$ cat src/rtl/x_times2.sv
// GF(2^8) xtime: combinational single doubling per lane plus a registered 2^k multiplier.
// Optional macro XTIME_RED_FLAG_EN adds the per-lane reduction flag output red_o.
module x_times2 #(
  parameter int unsigned LANES = 1,
  parameter logic [7:0]  POLY  = 8'h1B
) (
  input  logic                 clk_i,
  input  logic                 rst_i,
  input  logic [8*LANES-1:0]   b_i,
  output logic [8*LANES-1:0]   b_o,
  input  logic                 valid_i,
  input  logic [2:0]           k_i,
  output logic [8*LANES-1:0]   p_o,
  output logic                 valid_o
`ifdef XTIME_RED_FLAG_EN
  ,
  output logic [LANES-1:0]     red_o
`endif
);

  localparam int unsigned W = 8 * LANES;

  function automatic logic [7:0] xtime(input logic [7:0] b);
    return {b[6:0], 1'b0} ^ (b[7] ? POLY : 8'h00);
  endfunction

  // Seven-stage doubling ladder, selected by k.
  function automatic logic [7:0] mul_pow2(input logic [7:0] b, input logic [2:0] k);
    logic [7:0] st [8];
    st[0] = b;
    for (int j = 1; j < 8; j++) begin
      st[j] = xtime(st[j-1]);
    end
    return st[k];
  endfunction

`ifdef XTIME_RED_FLAG_EN
  // Set when any of the first k ladder stages fed a set bit 7 into the next doubling.
  function automatic logic red_any(input logic [7:0] b, input logic [2:0] k);
    logic [7:0] st [8];
    logic       red;
    st[0] = b;
    red   = 1'b0;
    for (int j = 1; j < 8; j++) begin
      st[j] = xtime(st[j-1]);
    end
    for (int j = 0; j < 7; j++) begin
      if (3'(j) < k) red = red | st[j][7];
    end
    return red;
  endfunction

  logic [LANES-1:0] w_red;
  logic [LANES-1:0] r_red;
`endif

  logic [W-1:0] w_p;
  logic [W-1:0] r_p;
  logic         r_valid;

  for (genvar n = 0; n < LANES; n++) begin : g_lane
    assign b_o[8*n +: 8] = xtime(b_i[8*n +: 8]);
    assign w_p[8*n +: 8] = mul_pow2(b_i[8*n +: 8], k_i);
`ifdef XTIME_RED_FLAG_EN
    assign w_red[n] = red_any(b_i[8*n +: 8], k_i);
`endif
  end

  // Result register: loads on valid, holds otherwise; reset wins over valid.
  always_ff @(posedge clk_i) begin
    if (rst_i) begin
      r_valid <= 1'b0;
      r_p     <= '0;
`ifdef XTIME_RED_FLAG_EN
      r_red   <= '0;
`endif
    end else begin
      r_valid <= valid_i;
      if (valid_i) begin
        r_p   <= w_p;
`ifdef XTIME_RED_FLAG_EN
        r_red <= w_red;
`endif
      end
    end
  end

  assign p_o     = r_p;
  assign valid_o = r_valid;
`ifdef XTIME_RED_FLAG_EN
  assign red_o   = r_red;
`endif

endmodule

$ cat config.mk
export PLATFORM = asap7
export DESIGN_NAME = x_times2
export DESIGN_NICKNAME = d
export VERILOG_FILES = /design/src/rtl/x_times2.sv
export SDC_FILE = /design/constraint.sdc
export NUM_CORES = 1
export LEC_CHECK = 0
export ABC_AREA = 1
export ABC_CLOCK_PERIOD_IN_PS = 310
export BUFFER_PORTS_ARGS = -buffer_cell BUFx2_ASAP7_75t_R
export CAP_MARGIN = 20
export CORE_MARGIN = 1.5
export CORE_UTILIZATION = 50
export CORNER = BC
export CTS_BUF_LIST = BUFx16f_ASAP7_75t_R
export DETAILED_ROUTE_END_ITERATION = 7
export PLACE_DENSITY = 0.75
export SYNTH_ARGS = -nofsm -noshare
export SYNTH_HDL_FRONTEND = slang
export SYNTH_SLANG_ARGS = --single-unit
$ cat constraint.sdc
# times in ps, capacitances in fF
create_clock -name clk_i -period 310 [get_ports clk_i]
set_clock_uncertainty 15 [all_clocks]
set_input_delay 0 -clock clk_i [delete_from_list [all_inputs] [get_ports clk_i]]
set_output_delay 0 -clock clk_i [all_outputs]
set_load 1 [all_outputs]
# Word level (Yosys, flattened, before mapping)
# Index checks and enable logic that the tools add are counted.
[word_totals] reg_bits=9 in_bits=14 output_inout_bits=17 elab_cells=21
[classes] order_cmp=1 muxes=10 n_bitwise=8
[op_table] operator="8-bit by 5-bit XOR with 8-bit output" n=7
[op_table] operator="5-bit 2-to-1 mux" n=7
[op_table] operator="8-bit binary-select mux with 3-bit select" n=1
[op_table] operator="8-bit 2-to-1 mux" n=2
[op_table] operator="4-bit greater-or-equal comparator, second input constant" n=1
[op_table] operator="3-bit NOT with 4-bit output" n=1

# Depth between registers and ports, before layout
# Gate-level depths: netlist (run 1).
[depth] word_depth=17 depth_mapped=9 mapped_depth_nobuf=8

# Worst setup path after synthesis (run 1)
# No wires, ideal clock.
[synth_path] kind="input -> register" startpoint="input b_i[6]" endpoint="register r_p[5], in the netlist p_o[5]" setup_ps=14.4 t_arrival_ps=136.7 required_ps=280.6 path_slack_ps=143.9 stages=8 n_path_buf=1 path_cell_list="BUFx3 -> XOR2x2 -> XOR2x2 -> XOR2x1 -> NOR2x1 -> OAI21x1 -> NAND2x1 -> AOI21x1"
[synth_between] elab_chain_cells=12
[synth_rtl] item="start, declared" line_no="9" source="input logic [8*LANES-1:0] b_i,"
[synth_rtl] item="8-bit by 5-bit XOR with 8-bit output *" line_no="24" source="return {b[6:0], 1'b0} ^ (b[7] ? POLY : 8'h00);"
[synth_rtl] item="5-bit 2-to-1 mux *" line_no="24"
[synth_rtl] item="8-bit by 5-bit XOR with 8-bit output * (2 in a row)" line_no="24"
[synth_rtl] item="8-bit by 5-bit XOR with 8-bit output (2 in a row)" line_no="24"
[synth_rtl] item="5-bit 2-to-1 mux" line_no="24"
[synth_rtl] item="8-bit by 5-bit XOR with 8-bit output (2 in a row)" line_no="24"
[synth_rtl] item="8-bit binary-select mux with 3-bit select *" line_no="34" source="return st[k];"
[synth_rtl] item="8-bit 2-to-1 mux (implied by the code) * (2 in a row)" line_no="34"
[synth_rtl] item="end signal, assigned" line_no="80" source="r_p <= w_p;"
[synth_rtl] item="end, declared" line_no="58" source="logic [W-1:0] r_p;"
# Mark *: on every way between the ends. The rest lies on a longest branch, timed or not. The select of a mux whose other input is x is not followed.
# A chain may end at the register's enable or synchronous reset.

# Worst setup path in the final report (run 1)
[layout_path] startpoint="input k_i[1]" endpoint="register r_p[2], in the netlist p_o[2]"
[layout_between] elab_chain_cells=4
[layout_rtl] item="start, declared" line_no="12" source="input logic [2:0] k_i,"
[layout_rtl] item="3-bit NOT with 4-bit output (implied by the code)" line_no="34"
[layout_rtl] item="8-bit binary-select mux with 3-bit select" line_no="34"
[layout_rtl] item="8-bit 2-to-1 mux (implied by the code) (2 in a row)" line_no="34"
# No other way between the ends. The select of a mux whose other input is x is not followed.

==> impl_metrics.tcl, run 1 <==
set metrics [dict create \
    vias 1548 \
    cts_buffers 3 \
    crit_type "in -> reg" \
    max_slew_margin_pct 66.6 \
    cts_buffer_depth 2 \
    yosys-top-cells-area "AOI21x1, DFFHQNx1, AO21x1" \
    n_antenna_cell 0 \
    crit_required_ps 317 \
    worst_hold_path_type "in -> reg" \
    drv_cap 0 \
    postSynthAreaPerCell_um2 0.108 \
    yosysWarnings 1 \
    status "completed" \
    ys_seq_elements 9 \
    rsz0062_at_grt "no" \
    setup_viol 0 \
    die_height_um 9.34 \
    setup_tns_ps 0 \
    pwr-share-clk_pct 38.6 \
    cts.sinks 9 \
    dp_hpwl_um 318 \
    fin_crit_sh_pct 59.2 \
    gp_congestion 0.515 \
    gr-usage-all-layers_pct 5.79 \
    yosysTopAreaCell "AOI21x1" \
    core-area_um2 39.2 \
    root_buffer "BUFx16f" \
    rr_worst_depth 4 \
    initial_utilization_pct 51.2 \
    dieArea_um2 87.3 \
    worst_hold_startpoint "k_i[1]" \
    htree_levels 1 \
    p_switching_w 0.0000962 \
    syn-cell-area_um2 20.1 \
    ant_nets 0 \
    slew_violations 0 \
    hold_viol 0 \
    period_minus_slack_ps 184 \
    end_kind "flop" \
    buffer_ports.inserted 30 \
    drtIter0Drc 22 \
    post_cts_resized 0 \
    routedWlPerCell_um 1.53 \
    yosysSeqAreaShare_pct 13.1 \
    hold_depth 4 \
    min_to "p_o[0]" \
    start_kind "input pin" \
    num_rows 23 \
    wl_um 396 \
    fin_ws_ps 126 \
    r2r-start "p_o[2]" \
    rrSetupSlack_ps 209 \
    fin_area_um2 24.0 \
    synth_nets 200 \
    vias_per_cell 5.98 \
    stdcell_count 259 \
    drive_gt1_share_pct 38.0 \
    seqPwrFrac_pct 17.1 \
    syn_inst 186 \
    comb_power_share_pct 44.3 \
    p_int_w 0.000199 \
    cellPowerDensity_nw_per_um2 12300 \
    clkLatencyLatePin_ps 27 \
    ys_types 22 \
    worstMarginPinSlew_ps 107 \
    grt_pass1_vias 1409 \
    cp_data_arrival_time_ps 190 \
    ir_worst_vdd_mv 3.34 \
    postPlaceCellArea_um2 22.2 \
    area_growth_syn_to_layout_pct 19.1 \
    gr-total-overflow 0 \
    pre_cts_slack_ps 123 \
    synthDominantCellAreaShare_pct 16.8 \
    clock.fmax_mhz 5450 \
    path_clk_slew_ps 6 \
    swShare_pct 32.6 \
    dr.pass1.iters 2 \
    drc_errors 0 \
    fin_nets 228 \
    ios 31 \
    fin_util_pct 61.1 \
    grt_pass1_wl_um 667 \
    cts_tree "built" \
    leakagePower_nw 14.4 \
    ys_dominant_reg_cell "DFFHQNx1" \
    async_flop_share_pct 0 \
    rr_endpoint "p_o[2]" \
    grt_max_degree 29 \
    worstPathMaxFanout 13 \
    numPlacedInstances 245 \
    die_w_um 9.34 \
]
flip-flops by register name, indices dropped and copies added, names as in the netlist:
| signal | count |
|---|---|
| valid_o | 1 |
| p_o | 8 |
worst max-delay path, cell delays in order:
cell and delay [ps]:
BUFx2 24, INVx1 46, OA211x2 51, AOI21x1 11, AOI21x1 9, OAI21x1 8, BUFx2 15, AOI21x1 6
BUFx2 14
what timing repair did:
| item | 4_1_cts | 5_1_grt |
|---|---|---|
| setup buffers | 0 | 0 |
| hold endpoints to repair | 9 | 0 |
| hold buffers | 10 | 0 |
Yosys cell counts, types with 2 or more instances:
| master | count |
|---|---|
| AND2x2 | 4 |
| AO21x1 | 24 |
| AOI21x1 | 29 |
| BUFx2 | 14 |
| BUFx6f | 2 |
| DFFHQNx1 | 9 |
| INVx1 | 23 |
| NAND2x1 | 20 |
| NOR2x1 | 11 |
| OA21x2 | 10 |
| OAI21x1 | 11 |
| OR2x2 | 2 |
| XNOR2x2 | 4 |
| XOR2x1 | 3 |
| XOR2x2 | 13 |
metrics by stage:
step                hold slack (ps)  total power [W]
finish                         1.04         0.000295
global route                   2.41         0.000305
CTS                           0.196         0.000297
detailed placement             3.62         0.000179
global placement               3.90         0.000179
floorplan                     -6.30         0.000163
power groups by stage:
stage	registers [W]	clock network (W)	logic (W)
2_1_floorplan	0.0000509	0	0.000112
3_3_place_gp	0.0000510	0	0.000128
3_5_place_dp	0.0000511	0	0.000128
4_1_cts	0.0000504	0.000115	0.000132
5_1_grt	0.0000505	0.000117	0.000137
6_report	0.0000504	0.000114	0.000131
cell usage in the layout, fill, tap and decap left out, types with 2 or more instances in the layout:
cell,n
AND2x2,4
AO21x1,24
AOI21x1,29
BUFx16f,3
BUFx2,40
DFFHQNx1,9
INVx1,23
NAND2x1,20
NOR2x1,11
OA21x2,10
OAI21x1,11
OR2x2,2
XNOR2x2,4
XOR2x1,3
XOR2x2,13
how the worst max path moves through the flow:
stage                start  endpoint  cells past startpoint
global route        k_i[1]    p_o[2]                      9
detailed placement  k_i[1]    p_o[2]                      7
floorplan           b_i[6]    p_o[5]                      8
CTS                 k_i[1]    p_o[2]                      9
global placement    k_i[1]    p_o[2]                      7
finish              k_i[1]    p_o[2]                      9
layout make-up:
type / instances / area (um^2)
clock buffers: 3 / 0.962
clock inverters: 1 / 0.0583
fillers: 248 / 15.3
inverters: 23 / 1.01
multi-input cells: 136 / 15.0
flip-flops and latches: 9 / 2.62
well taps: 46 / 1.34
repair buffers: 41 / 3.00
cell families (layout without fill, tap and decap cells):
| kind of cell | count (synthesis) | count (layout) | synth area share (%) |
|---|---|---|---|
| AND/OR/NAND/NOR | 40 | 40 | 18.2 |
| flip-flops | 9 | 9 | 13.1 |
| buffers and inverters | 41 | 68 | 12.5 |
| AO/OA/AOI/OAI | 76 | 76 | 40.0 |
| XOR/XNOR | 20 | 20 | 16.2 |
metal layers:
metal	wire length (um)	track usage (%)	vias up
M7	0	0	-
M2	162	13.5	826
M1	-	-	644
M5	10	1.59	0
M6	0	0	0
M3	188	10.9	66
M4	35	2.14	12
No activity file was read; power rests on OpenSTA's default activity.
==> run 2, diff against run 1 <==
ABC_AREA = 0   (was 1)
ABC_CLOCK_PERIOD_IN_PS = 150   (was 310)
PLACE_DENSITY = 0.78   (was 0.75)
clock period = 150 ps   (was 310 ps; I/O delays follow)
==> run 2 against run 1 <==
Effect of this change:
- synthesized area decreased by 6.8%
- sequential power increased by 110%
- die area decreased by 4.7%
- largest cell class unchanged
- combinational power increased by 100%
- first-iteration DRC count decreased by 32%
- register-to-register slack got worse by 190 ps
- cell count increased by 1.5%
- routed wire length increased by 7.3%
==> impl_metrics.tcl, run 2 <==
set metrics [dict create \
    area_growth_syn_to_layout_pct 35.1 \
    yosysWarnings 1 \
    worstSetupPathDepth 7 \
    clkLatencyLatePin_ps 27 \
    syn-cell-area_um2 18.7 \
    yosys-top-cells-area "DFFHQNx1, AO21x1, XOR2x2" \
    cpMaxStageDelayCell "XNOR2x2" \
    drv_cap 0 \
    cts.sinks 9 \
    nFillCells 211 \
    drc_errors 0 \
    m4_length_um 35 \
    period_minus_slack_ps 146 \
    gp_congestion 0.491 \
    vias_per_cell 6.09 \
    rr_worst_depth 5 \
    synth_adder_area_share_pct 0 \
    slew_violations 0 \
    core-area_um2 36.2 \
    ant_nets 0 \
    wl_um 425 \
    fin_ws_ps 3.77 \
    path_cells "BUFx2, XNOR2x2, XOR2x2, AO21x1, XNOR2x2, OA21x2, AO21x1" \
    ys_dominant_reg_cell "DFFHQNx1" \
    ios 31 \
    wl_m3_um 214 \
    final_common_cell "BUFx2" \
    stdcell_count 263 \
    layout_common_cells "BUFx2, AO21x1, BUFx3, INVx1, XOR2x2" \
    leakagePower_nw 17.0 \
    ir_worst_vdd_mv 7.55 \
    synth_common_cells "AO21x1, INVx1, XOR2x2, BUFx2, XNOR2x2" \
    async_flop_share_pct 0 \
    setup_viol 0 \
    multi_input_area_um2 13.9 \
    yosysSeqAreaShare_pct 14.0 \
    drive_gt1_share_pct 54.3 \
    end_kind "flop" \
    synth_nets 180 \
    cts_buffer_depth 2 \
    die_height_um 9.12 \
    yosysMostFrequentCell "AO21x1" \
    path_clk_slew_ps 6 \
    grt_pass1_vias 1553 \
    grt_max_degree 14 \
    grt_pass1_wl_um 707 \
    root_buffer "BUFx16f" \
    htree_levels 1 \
    synth_comb_area_leader "compound AO/OA/AOI/OAI gates" \
    routedWlPerCell_um 1.62 \
    dr.pass1.iters 4 \
    numPlacedInstances 253 \
    postPlaceCellArea_um2 23.8 \
    clock.fmax_mhz 6840 \
    fin_crit_sh_pct 97.5 \
    worst_hold_path_type "in -> reg" \
    max_slew_margin_pct 89.4 \
    cp_data_arrival_time_ps 152 \
    num_rows 22 \
    ys_types 28 \
    rsz0062_at_grt "no" \
    synth_xor_area_share_pct 24.4 \
    die_w_um 9.12 \
    synthDominantCellAreaShare_pct 14.0 \
    largest_reg_flops 8 \
    max_stage_delay_ps 35 \
    status "completed" \
    vias 1601 \
    postSynthAreaPerCell_um2 0.113 \
    crit_required_ps 156 \
    gr-total-overflow 0 \
    yosysTopAreaCell "DFFHQNx1" \
    synthSimpleGateAreaFrac_pct 18.9 \
    start_kind "input pin" \
    fin_area_um2 25.3 \
    buffer_ports.inserted 30 \
    cellPowerDensity_nw_per_um2 23900 \
    synth_compound_area_share_pct 30.7 \
    hold_depth 4 \
    worstMarginPinSlew_ps 33.9 \
    n_antenna_cell 0 \
    hold_viol 0 \
    pre_cts_slack_ps -27.2 \
    cts_buffers 3 \
    path_delay_family "XOR/XNOR gates" \
    syn_inst 166 \
    dp_hpwl_um 362 \
    worstPathMaxFanout 6 \
    ys_seq_elements 9 \
    fin_nets 234 \
    crit_type "in -> reg" \
    seqCellArea_um2 2.62 \
    drtIter0Drc 15 \
    gr-usage-all-layers_pct 6.20 \
    cts_tree "built" \
    cp_num_buf_inv 1 \
    dieArea_um2 83.2 \
    initial_utilization_pct 51.7 \
    wl_m2_um 165 \
]
-- run 2: changes by cell type after synthesis, moves of 4 or more --
| cell | change |
|---|---|
| AOI21x1 | -28 |
| NAND2x1 | -13 |
| OA211x2 | +6 |
| OAI21x1 | -6 |
| XNOR2x2 | +6 |
| INVx1 | -5 |
| OR3x1 | +5 |
| AND3x1 | +4 |
| AND4x1 | +4 |
| XNOR2x1 | +4 |
-- run 2: report_power, final --
part / internal (W) / switching (W) / total, W / leakage, nW
sequential: 0.000103 / 0.00000498 / 0.000108 / 1.44
combinational: 0.000155 / 0.000109 / 0.000265 / 14.5
clock: 0.000183 / 0.0000477 / 0.000231 / 0.995
total: 0.000442 / 0.000162 / 0.000604 / 17.0
-- run 2: worst paths after layout --
check | slack (ps) | start | endpoint
hold / removal | 3 | valid_i | p_o[7]
setup / recovery | 4 | b_i[3] | p_o[3]
setup reg to reg | 16 | p_o[3] | p_o[3]
hold reg to reg | 28 | p_o[6] | p_o[6]
-- run 2: worst register-to-register path, delay by kind of cell (launching register included) --
kind | cells | stage delay (ps)
buffers and inverters | 1 | 9
flip-flops | 1 | 34
AO/OA/AOI/OAI | 4 | 72
-- run 2: layout make-up --
cell class / instances / share of cell area (%)
well taps: 44 / 5.07
clock buffers: 3 / 3.80
inverters: 19 / 3.34
multi-input cells: 121 / 54.7
clock inverters: 1 / 0.173
repair buffers: 66 / 22.5
flip-flops and latches: 9 / 10.4
-- run 2: metal layers --
metal  GRT usage [%]  vias up  part of all wire (%)
M4              2.24       12                   8.2
M2              13.2      853                    39
M6                 0        0                     0
M1                 -      650                     -
M5              1.38        0                   2.1
M7                 0        -                     0
M3              13.1       86                    50
-- run 2: cells by family (layout without fill, tap and decap cells) --
group | count (synthesis) | in the layout
compound gates | 54 | 54
xor+xnor | 28 | 28
buf+inv | 36 | 89
flops | 9 | 9
simple gates | 39 | 39
-- run 2: metrics by stage --
stage | TNS, ps | util [%] | power (W) | hold slack [ps]
2_1_floorplan | -65.5 | - | 0.000307 | -19.2
3_3_place_gp | -181 | 65.7 | 0.000366 | -2.47
3_5_place_dp | -201 | 65.7 | 0.000370 | -1.81
4_1_cts | 0 | 69.5 | 0.000604 | 2.67
5_1_grt | 0 | 69.8 | 0.000621 | 4.82
6_report | 0 | 69.8 | 0.000604 | 2.94
-- run 2: what timing repair did --
item,4_1_cts,5_1_grt
hold buffers,5,0
resized for setup,0,2
endpoints found under the hold margin,6,0
setup endpoints to repair,0,1
setup buffers,0,1
==> run 3, diff against run 2 <==
ABC_AREA = 1   (was 0)
PLACE_DENSITY = 0.77   (was 0.78)
==> run 3 against run 2 <==
Effect of this change:
- critical path type unchanged
- highest routed layer unchanged
- first-iteration DRC count rose by 20%
- sequential share of layout area fell by 0.45 points
- final area rose by 4.5%
- via count did not move
- critical path depth rose by 1
- global-route usage barely moved
- register-to-register slack improved by 41 ps
- flip-flop and latch count did not move
- cell count rose by 8.0%
- die area rose by 4.9%
- core utilization fell by 2.4 points
- fmax rose by 3.5%
==> impl_metrics.tcl, run 3 (synthesis results as in run 1) <==
set metrics [dict create \
    status "completed" \
    n_antenna_cell 0 \
    start_kind "input pin" \
    cp_data_arrival_time_ps 141 \
    wl_um 414 \
    initial_utilization_pct 51.2 \
    slew_violations 0 \
    crit_top_cell "XOR2x2" \
    worstMarginPinSlew_ps 47.6 \
    end_kind "flop" \
    max_slew_margin_pct 85.1 \
    post_cts_resized 0 \
    die_w_um 9.34 \
    dr.pass1.iters 2 \
    max_stage_delay_ps 32 \
    path_cells "BUFx2, XOR2x2, XOR2x2, XOR2x1, NOR2x1, OAI21x1, NAND2x1, AOI21x1" \
    ant_nets 0 \
    gp_congestion 0.507 \
    cellPowerDensity_nw_per_um2 24100 \
    dieArea_um2 87.3 \
    cp_num_buf_inv 1 \
    postPlaceCellArea_um2 24.9 \
    dp_hpwl_um 351 \
    drv_cap 0 \
    layout_common_cells "BUFx2, AOI21x1, INVx1, AO21x1, BUFx3" \
    ios 31 \
    fin_nets 253 \
    drive_gt1_share_pct 44.1 \
    leakagePower_nw 16.3 \
    ir_worst_vdd_mv 7.80 \
    worst_hold_path_type "in -> reg" \
    gr-total-overflow 0 \
    drc_errors 0 \
    buffer_ports.inserted 30 \
    cts.sinks 9 \
    die_height_um 9.34 \
    final_common_cell "BUFx2" \
    path_clk_slew_ps 6 \
    hold_viol 0 \
    cts_tree "built" \
    cpMaxStageDelayCell "XOR2x2" \
    period_minus_slack_ps 141 \
    num_rows 23 \
    grt_pass1_wl_um 711 \
    gr-usage-all-layers_pct 6.18 \
    htree_levels 1 \
    fin_crit_sh_pct 94.2 \
    vias_per_cell 5.64 \
    cts_buffer_depth 2 \
    routedWlPerCell_um 1.46 \
    root_buffer "BUFx16f" \
    rsz0062_at_grt "no" \
    setup_viol 0 \
    drtIter0Drc 18 \
    fin_area_um2 26.4 \
    grt_max_degree 22 \
    cts_buffers 3 \
    area_growth_syn_to_layout_pct 31.5 \
    path_delay_family "XOR/XNOR gates" \
    largest_reg_flops 8 \
    grt_pass1_vias 1583 \
    crit_required_ps 150 \
    clock.fmax_mhz 7080 \
    worstPathMaxFanout 6 \
    fin_util_pct 67.4 \
    clkLatencyLatePin_ps 27 \
    vias 1601 \
    core-area_um2 39.2 \
    crit_type "in -> reg" \
]
## run 3: cell types whose count changed in the layout (fill, tap and decap cells not counted), sizes merged, moves of 5 or more
cell | before | now
AOI21 | 1 | 29
NAND2 | 7 | 20
OA211 | 7 | 1
OAI21 | 5 | 11
OR3 | 5 | 0
XNOR2 | 14 | 4
## run 3: layout make-up
cell class | instances | area, um^2
Tap cell | 46 | 1.34
Inverter | 23 | 1.01
Sequential cell | 9 | 2.62
Timing Repair Buffer | 66 | 5.51
Multi-Input combinational cell | 136 | 15.0
Clock inverter | 1 | 0.0437
Clock buffer | 3 | 0.962
Fill cell | 227 | 12.8
## run 3: final timing paths
path / startpoint / end / slack [ps] / cells after the start
worst max register to register: p_o[4] / p_o[4] / 57 / 2
worst max-delay path: b_i[6] / p_o[5] / 9 / 8
worst min-delay path: valid_i / p_o[7] / 5 / 5
worst min register to register: p_o[0] / p_o[0] / 31 / 2
## run 3: where the power goes
part           leakage, nW  switching [W]  internal [W]
clock                0.995      0.0000478      0.000183
sequential            1.45     0.00000352      0.000101
combinational         13.9       0.000150      0.000151
## run 3: layer usage
| layer | routed length [um] | up-vias | part of all wire [%] | GRT usage, % |
|---|---|---|---|---|
| M1 | - | 694 | - | - |
| M2 | 154 | 839 | 37 | 12.6 |
| M3 | 211 | 56 | 51 | 12.9 |
| M4 | 38 | 12 | 9.2 | 2.70 |
| M5 | 10 | 0 | 2.4 | 1.69 |
| M6 | 0 | 0 | 0 | 0 |
| M7 | 0 | - | 0 | 0 |
## run 3: per-stage QoR
step	worst slack, ps	std cells	setup TNS [ps]	power (W)	hold WS (ps)
6_report	8.77	284	0	0.000636	5.45
5_1_grt	4.17	284	0	0.000657	6.07
4_1_cts	9.03	284	0	0.000640	4.92
3_5_place_dp	-20.8	272	-141	0.000403	3.01
3_3_place_gp	-20.0	272	-137	0.000401	3.02
2_1_floorplan	-10.3	186	-46.9	0.000340	-6.30
## run 3: worst register-to-register path: cells and delay by family (launching register included)
family | cells | stage delay [ps]
flip-flops | 1 | 38
AO/OA/AOI/OAI | 2 | 30
## run 3: repair_timing
action	in CTS	in global routing
hold buffers	8	0
setup buffers	0	0
endpoints found under the hold margin	9	0
